===== src/rtl/axi_bram_master.sv =====
// axi_bram_master: single-word BRAM-style requests issued as single-beat AXI4.
// Optional watchdog enabled by defining AXI_BRAM_MASTER_TIMEOUT_EN.
module axi_bram_master #(
  parameter int unsigned AXI_ID_WIDTH   = 10,
  parameter int unsigned AXI_ADDR_WIDTH = 64,
  parameter int unsigned AXI_DATA_WIDTH = 64,
  parameter int unsigned MEM_ADDR_WIDTH = 19,
  parameter logic [AXI_ADDR_WIDTH-1:0] BASE_ADDR = '0,
  parameter logic [AXI_ID_WIDTH-1:0]   AXI_ID    = '0
`ifdef AXI_BRAM_MASTER_TIMEOUT_EN
  ,
  parameter int unsigned TIMEOUT_CYCLES = 1024
`endif
) (
  input  logic                        clk_i,
  input  logic                        rst_ni,
  input  logic                        req_valid_i,
  output logic                        req_ready_o,
  input  logic [AXI_DATA_WIDTH/8-1:0] req_we_i,
  input  logic [MEM_ADDR_WIDTH-1:0]   req_addr_i,
  input  logic [AXI_DATA_WIDTH-1:0]   req_wdata_i,
  output logic                        rsp_valid_o,
  output logic [AXI_DATA_WIDTH-1:0]   rsp_rdata_o,
  output logic                        rsp_err_o,
  output logic                        timeout_o,
  output logic [AXI_ID_WIDTH-1:0]     m_axi_awid,
  output logic [AXI_ADDR_WIDTH-1:0]   m_axi_awaddr,
  output logic [7:0]                  m_axi_awlen,
  output logic [2:0]                  m_axi_awsize,
  output logic [1:0]                  m_axi_awburst,
  output logic                        m_axi_awlock,
  output logic [3:0]                  m_axi_awcache,
  output logic [2:0]                  m_axi_awprot,
  output logic                        m_axi_awvalid,
  input  logic                        m_axi_awready,
  output logic [AXI_DATA_WIDTH-1:0]   m_axi_wdata,
  output logic [AXI_DATA_WIDTH/8-1:0] m_axi_wstrb,
  output logic                        m_axi_wlast,
  output logic                        m_axi_wvalid,
  input  logic                        m_axi_wready,
  input  logic [AXI_ID_WIDTH-1:0]     m_axi_bid,
  input  logic [1:0]                  m_axi_bresp,
  input  logic                        m_axi_bvalid,
  output logic                        m_axi_bready,
  output logic [AXI_ID_WIDTH-1:0]     m_axi_arid,
  output logic [AXI_ADDR_WIDTH-1:0]   m_axi_araddr,
  output logic [7:0]                  m_axi_arlen,
  output logic [2:0]                  m_axi_arsize,
  output logic [1:0]                  m_axi_arburst,
  output logic                        m_axi_arlock,
  output logic [3:0]                  m_axi_arcache,
  output logic [2:0]                  m_axi_arprot,
  output logic                        m_axi_arvalid,
  input  logic                        m_axi_arready,
  input  logic [AXI_ID_WIDTH-1:0]     m_axi_rid,
  input  logic [AXI_DATA_WIDTH-1:0]   m_axi_rdata,
  input  logic [1:0]                  m_axi_rresp,
  input  logic                        m_axi_rlast,
  input  logic                        m_axi_rvalid,
  output logic                        m_axi_rready
);

  localparam int unsigned SW  = AXI_DATA_WIDTH / 8;
  localparam int unsigned LSB = $clog2(SW);

  typedef enum logic [2:0] {
    IDLE, WADDR, WRESP, RADDR, RDATA
  } state_t;

  state_t state_q, state_d;

  logic aw_valid_q, aw_valid_d;
  logic w_valid_q, w_valid_d;
  logic b_ready_q, b_ready_d;
  logic ar_valid_q, ar_valid_d;
  logic r_ready_q, r_ready_d;
  logic req_ready_q, req_ready_d;
  logic rsp_valid_q, rsp_valid_d;
  logic rsp_err_q, rsp_err_d;
  logic [AXI_DATA_WIDTH-1:0] rsp_rdata_q, rsp_rdata_d;
  logic [AXI_ADDR_WIDTH-1:0] addr_q, addr_d;
  logic [AXI_DATA_WIDTH-1:0] data_q, data_d;
  logic [SW-1:0]             strb_q, strb_d;

  logic accept;
  logic aw_done;
  logic w_done;
  logic [AXI_ADDR_WIDTH-1:0] req_addr_full;

  assign accept  = req_valid_i & req_ready_q;
  assign aw_done = ~aw_valid_q | m_axi_awready;
  assign w_done  = ~w_valid_q | m_axi_wready;

  assign req_addr_full =
    (BASE_ADDR + AXI_ADDR_WIDTH'(req_addr_i)) &
    ~AXI_ADDR_WIDTH'(SW - 1);

  // Next state and next values of every registered output.
  always_comb begin
    state_d     = state_q;
    aw_valid_d  = aw_valid_q;
    w_valid_d   = w_valid_q;
    b_ready_d   = b_ready_q;
    ar_valid_d  = ar_valid_q;
    r_ready_d   = r_ready_q;
    rsp_valid_d = 1'b0;
    rsp_err_d   = rsp_err_q;
    rsp_rdata_d = rsp_rdata_q;
    addr_d      = addr_q;
    data_d      = data_q;
    strb_d      = strb_q;
    unique case (state_q)
      IDLE: begin
        if (accept) begin
          addr_d = req_addr_full;
          data_d = req_wdata_i;
          strb_d = req_we_i;
          if (|req_we_i) begin
            state_d    = WADDR;
            aw_valid_d = 1'b1;
            w_valid_d  = 1'b1;
          end else begin
            state_d    = RADDR;
            ar_valid_d = 1'b1;
          end
        end
      end
      WADDR: begin
        aw_valid_d = aw_valid_q & ~m_axi_awready;
        w_valid_d  = w_valid_q & ~m_axi_wready;
        if (aw_done && w_done) begin
          state_d   = WRESP;
          b_ready_d = 1'b1;
        end
      end
      WRESP: begin
        if (m_axi_bvalid) begin
          state_d     = IDLE;
          b_ready_d   = 1'b0;
          rsp_valid_d = 1'b1;
          rsp_err_d   = m_axi_bresp[1];
        end
      end
      RADDR: begin
        if (m_axi_arready) begin
          state_d    = RDATA;
          ar_valid_d = 1'b0;
          r_ready_d  = 1'b1;
        end
      end
      RDATA: begin
        if (m_axi_rvalid) begin
          state_d     = IDLE;
          r_ready_d   = 1'b0;
          rsp_valid_d = 1'b1;
          rsp_err_d   = m_axi_rresp[1];
          rsp_rdata_d = m_axi_rdata;
        end
      end
      default: state_d = IDLE;
    endcase
    req_ready_d = (state_d == IDLE);
  end

  // State and output registers.
  always_ff @(posedge clk_i or negedge rst_ni) begin
    if (!rst_ni) begin
      state_q     <= IDLE;
      aw_valid_q  <= 1'b0;
      w_valid_q   <= 1'b0;
      b_ready_q   <= 1'b0;
      ar_valid_q  <= 1'b0;
      r_ready_q   <= 1'b0;
      req_ready_q <= 1'b0;
      rsp_valid_q <= 1'b0;
      rsp_err_q   <= 1'b0;
      rsp_rdata_q <= '0;
      addr_q      <= '0;
      data_q      <= '0;
      strb_q      <= '0;
    end else begin
      state_q     <= state_d;
      aw_valid_q  <= aw_valid_d;
      w_valid_q   <= w_valid_d;
      b_ready_q   <= b_ready_d;
      ar_valid_q  <= ar_valid_d;
      r_ready_q   <= r_ready_d;
      req_ready_q <= req_ready_d;
      rsp_valid_q <= rsp_valid_d;
      rsp_err_q   <= rsp_err_d;
      rsp_rdata_q <= rsp_rdata_d;
      addr_q      <= addr_d;
      data_q      <= data_d;
      strb_q      <= strb_d;
    end
  end

`ifdef AXI_BRAM_MASTER_TIMEOUT_EN
  logic [31:0] tmo_cnt_q;
  logic        timeout_q;

  // Watchdog: counts busy cycles, flag sticks until reset.
  always_ff @(posedge clk_i or negedge rst_ni) begin
    if (!rst_ni) begin
      tmo_cnt_q <= '0;
      timeout_q <= 1'b0;
    end else if (accept) begin
      tmo_cnt_q <= '0;
    end else if (state_q != IDLE &&
                 tmo_cnt_q != 32'(TIMEOUT_CYCLES)) begin
      tmo_cnt_q <= tmo_cnt_q + 32'd1;
      if (tmo_cnt_q + 32'd1 == 32'(TIMEOUT_CYCLES))
        timeout_q <= 1'b1;
    end
  end

  assign timeout_o = timeout_q;
`else
  assign timeout_o = 1'b0;
`endif

  logic unused_in;
  assign unused_in = ^{m_axi_bid, m_axi_rid, m_axi_rlast,
                       m_axi_bresp[0], m_axi_rresp[0]};

  assign req_ready_o   = req_ready_q;
  assign rsp_valid_o   = rsp_valid_q;
  assign rsp_rdata_o   = rsp_rdata_q;
  assign rsp_err_o     = rsp_err_q;

  assign m_axi_awid    = AXI_ID;
  assign m_axi_awaddr  = addr_q;
  assign m_axi_awlen   = 8'd0;
  assign m_axi_awsize  = 3'(LSB);
  assign m_axi_awburst = 2'b01;
  assign m_axi_awlock  = 1'b0;
  assign m_axi_awcache = 4'b0010;
  assign m_axi_awprot  = 3'b000;
  assign m_axi_awvalid = aw_valid_q;
  assign m_axi_wdata   = data_q;
  assign m_axi_wstrb   = strb_q;
  assign m_axi_wlast   = 1'b1;
  assign m_axi_wvalid  = w_valid_q;
  assign m_axi_bready  = b_ready_q;
  assign m_axi_arid    = AXI_ID;
  assign m_axi_araddr  = addr_q;
  assign m_axi_arlen   = 8'd0;
  assign m_axi_arsize  = 3'(LSB);
  assign m_axi_arburst = 2'b01;
  assign m_axi_arlock  = 1'b0;
  assign m_axi_arcache = 4'b0010;
  assign m_axi_arprot  = 3'b000;
  assign m_axi_arvalid = ar_valid_q;
  assign m_axi_rready  = r_ready_q;

endmodule


===== config.mk =====
export PLATFORM = asap7
export DESIGN_NAME = axi_bram_master
export DESIGN_NICKNAME = d
export VERILOG_FILES = /design/src/rtl/axi_bram_master.sv
export SDC_FILE = /design/constraint.sdc
export NUM_CORES = 1
export LEC_CHECK = 0
export BUFFER_PORTS_ARGS = -buffer_cell BUFx2_ASAP7_75t_R
export CAP_MARGIN = 20
export CELL_PAD_IN_SITES_DETAIL_PLACEMENT = 1
export CELL_PAD_IN_SITES_GLOBAL_PLACEMENT = 2
export CORE_UTILIZATION = 27
export CORNER = TC
export CTS_CLUSTER_DIAMETER = 50
export CTS_CLUSTER_SIZE = 28
export DETAILED_ROUTE_END_ITERATION = 12
export HOLD_SLACK_MARGIN = 2.0
export PLACE_DENSITY = 0.83
export SLEW_MARGIN = 20
export SYNTH_ARGS = -nofsm -noshare
export SYNTH_HDL_FRONTEND = slang
export SYNTH_SLANG_ARGS = --single-unit

===== constraint.sdc =====
# times in ps, capacitances in fF
create_clock -name clk_i -period 296 [get_ports clk_i]
set_input_delay 88.8 -clock clk_i [delete_from_list [all_inputs] [get_ports clk_i]]
set_output_delay 88.8 -clock clk_i [all_outputs]
set_load 0.5 [all_outputs]

==> run metrics, run 1 <==
Worst Path Arrival=188 ps; fin crit share=93.6%; core area=426 um^2; Synth top area share=about 53%; clock latency on the worst-skew pair=86 ps; reg-to-reg startpoint=state_q[1]; Clk pwr share=20.5%; CTS HTree Levels=4; Comb pwr share=41.6%; Static Leak=108 nW; DRT antenna net count=0; Max-cap violations=0; Max Slew Vio Count=0; Reg clk slew, reported paths=15 ps; clk sinks=163; Hold Crit Class=in -> async; status=finished, final reports clean; final setup vio count=0; Synth Warn #=1; Yosys cell types=31; DRC Markers=0; die area=520 um^2; Synth Register Bits=about 160; fill count=between 2,000 and 3,000; net switching power=0.864 mW; Pwr Total=approximately 2.8 mW; setup slack, reg-to-reg=between 20 and 25 ps; Slew headroom=66.4%; Mapped Cells=883; commonest non-fill, non-tap cell in the layout=BUFx2; Worst Setup SP=m_axi_wvalid; TritonCTS buffer count=17; drt total wl=3.15 mm; Clock Path Buffers=2; chip height=22.8 um; Synth Cell Area=about 120 um^2; most frequent cells in the layout=BUFx2 (342), TIEHIx1 (172), INVx1 (166); vias in the first global route=8,468; CTS tree=done; Req. time, crit path=207 ps; # nets final=1,560; Vias=8,566; synth top area cells=DFFASRHQNx1 (53%), AND2x2 (11%), BUFx2 (11%); Worst IR Drop VDD=4730 uV; worst-path fanout max=3; DR WL/cell=around 2 um; Reg2Reg Depth=5; # IOs=524; kind of critical path=reg -> out; Post-DP HPWL=2.52 mm; clk root buf=BUFx4; Flop pwr share=37.9%; first-pass GRT wire length=4.74 mm; largest area contributor in the netlist=DFFASRHQNx1; Buffers on Ports=337; P&R area growth vs syn=29.5%; post_cts resized=0; n_diodes=0; Seq/Total Area, Yosys=between 50% and 60%; worst-margin pin slew=107 ps; total gr overflow=0; Net Sw Frac=approximately 30%; share of post-route cells with drive strength above 1=42.2%; CP Capture Type=output pin; final worst path period need=277 ps; Avg Vias per Cell=5.58; Initial DRC Count=180; width of the die=around 23 um; Initial Utilization=roughly 27%; pwr/cell area=18,700 nW/um^2; Cell Int Power=between 1.5 and 2 mW; Final Wtd Congestion=between 0.5 and 0.6; startpoint types=flip-flop; FMAX=approximately 3.6 GHz; Syn Area/Cell=0.132 um^2; TritonRoute pass-1 iters=3; WHS=19.4 ps; RSZ-0062 raised after global routing=no; TNS Setup=0 ps; Core Util, Final=35.6%; RR Endpoint=rsp_rdata_o[46]; row cnt=76; Post-CTS Hold Buffers=0; Tot GR Track Use=under 10%; largest net degree at the start of global routing=49; Worst Skew=slightly above 5 ps; Final Hold Fails=0
## power by group through the flow
stage	combinational, mW	clock (mW)	sequential, mW
after global routing	1.27	0.615	1.09
after floorplan	0.787	0	1.08
final	1.18	0.579	1.07
after CTS	1.19	0.596	1.08
after global placement	1.17	0	1.09
after detailed placement	1.18	0	1.09
## worst max-delay path by stage
stage / end / slack (ps) / depth (start not counted)
final: m_axi_wvalid / 19 / 2
after global routing: m_axi_awvalid / 4 / 2
after CTS: m_axi_awvalid / 5 / 2
after detailed placement: m_axi_arvalid / 23 / 5
after global placement: m_axi_wdata[8] / 25 / 5
after floorplan: m_axi_arvalid / 54 / 4
## cell usage after synthesis
library cell,number
NOR2x1,1
AND3x1,3
DFFASRHQNx1,163
AO21x2,28
BUFx5,1
TIELOx1,1
OR4x1,2
OR3x1,3
AND4x1,1
AND2x2,152
BUFx2,181
NAND2x2,2
AO32x1,3
AND5x2,1
OR2x2,3
OA21x2,4
TIEHIx1,1
INVx1,166
AO221x1,1
OR5x1,1
BUFx6f,8
INVx2,2
NAND2x1,3
AO21x1,122
NOR3x1,1
BUFx3,20
BUFx12f,2
AOI21x1,4
AO22x1,1
OAI22x1,1
OAI21x1,1
## state kept, by name (all words and copies together) (netlist names)
| name | count |
|---|---|
| m_axi_bready | 1 |
| m_axi_araddr | 16 |
| rsp_valid_o | 1 |
| m_axi_wvalid | 1 |
| req_ready_o | 1 |
| m_axi_wdata | 64 |
| rsp_err_o | 1 |
| state_q | 3 |
| m_axi_awvalid | 1 |
| m_axi_arvalid | 1 |
| m_axi_rready | 1 |
| rsp_rdata_o | 64 |
| m_axi_wstrb | 8 |
## area by class of cell
| cell class | instances | area, um^2 | area share [%] |
|---|---|---|---|
| repair buffers | 361 | 27.5 | 18.2 |
| flip-flops and latches | 163 | 61.8 | 40.8 |
| well taps | 152 | 4.43 | 2.93 |
| multi-input cells | 338 | 30.9 | 20.4 |
| inverters | 168 | 7.38 | 4.87 |
| clock buffers | 30 | 5.15 | 3.40 |
| tie cells | 323 | 14.1 | 9.33 |
| clock inverters | 1 | 0.0875 | 0.0578 |
## through the flow
| step | cell area [um^2] | instances | setup slack (ps) |
|---|---|---|---|
| 2_1_floorplan | 131 | 1204 | 54.4 |
| 3_3_place_gp | 146 | 1501 | 25.3 |
| 3_5_place_dp | 146 | 1501 | 23.1 |
| 4_1_cts | 151 | 1532 | 4.69 |
| 5_1_grt | 151 | 1536 | 4.18 |
| 6_report | 151 | 1536 | 19.0 |
## critical path, stage by stage (launching register included)
cell and delay [ps]:
DFFASRHQNx1 68, INVx1 14, BUFx2 20
## kinds of logic after synthesis
kind of cell | share of synthesized area (%)
buffers and inverters | 20.6
and+or+nand+nor | 13.3
AOI/OAI and AO/OA | 13.1
DFF | 52.9
other | 0.0748
## layer usage
metal | vias up | track usage (%) | share of wire, % | routed length (um)
M7 | - | 0 | 0 | 0
M6 | 0 | 0 | 0 | 0
M5 | 0 | 3.84 | 7.7 | 241
M4 | 254 | 5.74 | 16 | 502
M3 | 702 | 12.0 | 40 | 1250
M2 | 4484 | 14.9 | 37 | 1150
M1 | 3126 | - | - | -
## timing repair
item                                   in CTS  in global routing
setup endpoints to repair                   0                  2
endpoints found under the hold margin       0                  0
setup buffers                               0                  4
Note: power is estimated with default switching activity, not from simulation.
==> inputs of run 2 (changes only) <==
--- a/config.mk
+++ b/config.mk
@@ -5,6 +5,7 @@
 export SDC_FILE = /design/constraint.sdc
 export NUM_CORES = 1
 export LEC_CHECK = 0
+export ABC_AREA = 1
 export BUFFER_PORTS_ARGS = -buffer_cell BUFx2_ASAP7_75t_R
 export CAP_MARGIN = 20
 export CELL_PAD_IN_SITES_DETAIL_PLACEMENT = 1
==> run 2 against run 1 <==
Critical path depth increased by 3; synthesized area up 0.95%; wire length grew 6.8%; via count rose by 5.7%; register-to-register slack got worse by 13 ps; maximum frequency is 2.8% lower; worst hold slack improved by 2.0 ps; clock skew shrank 0.36 ps; clock-buffer cell count is 4 lower; final cell count grew 1.0%; design area up 0.64%; total power is 6.5% higher.
==> run metrics, run 2 <==
Final Wtd Congestion=0.547 (was 0.557); TritonRoute pass-1 iters=4 (was 3); CTS HTree Levels=4 (unchanged); clock latency on the worst-skew pair=86 ps (about the same); Reg clk slew, reported paths=16 ps (was 15 ps); Initial DRC Count=208 (was 180); RSZ-0062 raised after global routing=no (unchanged); drt total wl=3.36 mm (was 3.15 mm); first-pass GRT wire length=5.06 mm (was 4.74 mm); CTS tree=done (unchanged); CP Capture Type=flip-flop (was output pin); Worst Path Arrival=351 ps (was 188 ps); die area=525 um^2 (was 520 um^2); width of the die=22.9 um (was 22.8 um); Synth top area share=52.4% (was 52.9%); reg-to-reg startpoint=state_q[2] (was state_q[1]); TNS Setup=0 ps (unchanged); Synth Warn #=1 (unchanged); Synth Cell Area=118 um^2 (was 117 um^2); Synth top cells by count=BUFx2 (208), INVx1 (165), DFFASRHQNx1 (163) (was BUFx2 (181), INVx1 (166), DFFASRHQNx1 (163)); kind of critical path=reg -> reg (was reg -> out); DRC Markers=0 (unchanged); Reg2Reg Depth=5 (unchanged); Slew headroom=64.9% (was 66.4%); DR WL M3=1.41 mm (was 1.25 mm); Max-cap violations=0 (unchanged); net switching power=0.992 mW (was 0.864 mW); most frequent cell after synthesis=BUFx2 (unchanged); Mapped Cells=911 (was 883); Placed Cells=1,518 (was 1,501); n_diodes=0 (unchanged); Clk pwr share=19.9% (was 20.5%); clk root buf=BUFx4 (unchanged); Flop pwr share=37.5% (was 37.9%); DRT antenna net count=0 (unchanged); Worst Skew=4.67 ps (was 5.03 ps); DR WL/cell=2.16 um (was 2.05 um); Req. time, crit path=362 ps (was 207 ps); Cell Int Power=2.02 mW (was 1.97 mW); Avg Vias per Cell=5.83 (was 5.58); Post-Place Setup Slack=25.1 ps (was 23.1 ps); final worst path period need=285 ps (was 277 ps); total gr overflow=0 (unchanged); core area=433 um^2 (was 426 um^2); Final Hold Fails=0 (unchanged); Vias=9,055 (was 8,566); M2 Wirelength=1.18 mm (was 1.15 mm); Hold Crit Class=in -> async (unchanged); Tot GR Track Use=7.70% (was 7.27%); vias in the first global route=8,985 (was 8,468); Synth Register Bits=163 (unchanged); status=finished, final reports clean (unchanged); row cnt=77 (was 76); FMAX=3.51 GHz (was 3.61 GHz); share of post-route cells with drive strength above 1=28.9% (was 42.2%); Worst IR Drop VDD=4480 uV (was 4730 uV); Buffers on Ports=337 (unchanged); M4 wire length=385 um (was 502 um); startpoint types=flip-flop (unchanged); Finished Layout Cells=1,552 (was 1,536); post_cts resized=0 (unchanged); synth top area cells=DFFASRHQNx1 (52%), BUFx2 (13%), AND3x1 (11%) (was DFFASRHQNx1 (53%), AND2x2 (11%), BUFx2 (11%)); fin crit share=96.3% (was 93.6%); Clock Path Buffers=2 (unchanged); top_reg_cell synth=DFFASRHQNx1 (unchanged); worst-margin pin slew=112 ps (was 107 ps); Initial Utilization=27.2% (was 27.5%); worst-path fanout max=64 (was 3); Net Sw Frac=32.9% (was 30.5%); FFs w/ async S/R, synth=100% (unchanged); final setup vio count=0 (unchanged); Static Leak=97.9 nW (was 108 nW); # nets final=1,574 (was 1,560); Final Cell Area=152 um^2 (was 151 um^2); Worst Setup SP=state_q[2] (was m_axi_wvalid); clk sinks=163 (unchanged); largest area contributor in the netlist=DFFASRHQNx1 (unchanged); Comb pwr share=42.6% (was 41.6%); Syn Area/Cell=0.130 um^2 (was 0.132 um^2); chip height=22.9 um (was 22.8 um); setup slack, reg-to-reg=11 ps (was 24 ps); post-placement cell area=147 um^2 (was 146 um^2); TritonCTS buffer count=17 (unchanged); largest net degree at the start of global routing=66 (was 49); pwr/cell area=19,800 nW/um^2 (was 18,700 nW/um^2); Seq/Total Area, Yosys=52.4% (was 52.9%); commonest non-fill, non-tap cell in the layout=BUFx2 (unchanged); most frequent cells in the layout=BUFx2 (338), TIEHIx1 (172), INVx1 (165) (was BUFx2 (342), TIEHIx1 (172), INVx1 (166)); Worst Slack Setup Final=11.0 ps (was 19.0 ps); Max Slew Vio Count=0 (unchanged); Post-DP HPWL=2.57 mm (was 2.52 mm); RR Endpoint=rsp_rdata_o[24] (was rsp_rdata_o[46]); Yosys cell types=28 (was 31); P&R area growth vs syn=29.1% (was 29.5%); # IOs=524 (unchanged)
run 2: cell count changes after synthesis, moves of 3 or more:
cell     change
BUFx6f       -8
BUFx2       +27
AND3x1     +150
AO21x2      -28
AO21x1      +31
AND2x2     -150
AO32x1       -3
NOR2x1      +11
NAND2x1      +7
BUFx3        -6
run 2: kinds of logic after synthesis:
group                  count (synthesis)  synth area share (%)
buffers and inverters                392                  20.4
AND/OR/NAND/NOR                      190                  14.7
AO/OA/AOI/OAI                        164                  12.5
other                                  2                0.0741
flip-flops                           163                  52.4
run 2: power groups by stage:
stage	Combinational [mW]	Clock (mW)	Sequential, mW
CTS	1.31	0.617	1.13
floorplan	0.842	0	1.14
global placement	1.29	0	1.15
finish	1.29	0.601	1.13
global route	1.38	0.638	1.14
detailed placement	1.29	0	1.15
run 2: how the worst max path moves through the flow:
| stage | to |
|---|---|
| floorplan | rsp_rdata_o[29] |
| global placement | rsp_rdata_o[46] |
| detailed placement | rsp_rdata_o[24] |
| CTS | m_axi_arvalid |
| global route | rsp_rdata_o[24] |
| finish | rsp_rdata_o[24] |
run 2: area by class of cell:
cell class	instances	area, um^2
sequential	163	61.8
tie	323	14.1
inverter	168	7.41
fill	2765	281
clock inverter	5	0.408
multi-input combinational	354	32.1
clock buffer	26	4.99
timing repair buffer	359	27.0
tap	154	4.49
run 2: critical path, cell delays in order (launching register included):
cell and delay, ps:
DFFASRHQNx1 78, INVx2 23, AND3x1 36, BUFx6f 45, AND3x1 42, AO21x1 18
run 2: repair_timing:
item	4_1_cts	5_1_grt
endpoints found under the hold margin	1	0
endpoints found under the setup margin	2	0
hold buffers	1	0
setup buffers	2	0
run 2: layer usage:
metal  up-vias  global-route usage, %
M7           -                      0
M6           0                      0
M5           2                   5.56
M4         337                   4.27
M3         673                   13.6
M2        4739                   15.2
M1        3304                      -
run 2: stage by stage:
stage	util, %	power (mW)	hold WS, ps
after floorplan	-	1.98	56.2
after global routing	35.2	3.16	13.3
final	35.2	3.02	21.3
after detailed placement	33.9	2.44	59.4
after global placement	33.9	2.43	58.6
after CTS	35.2	3.06	17.3
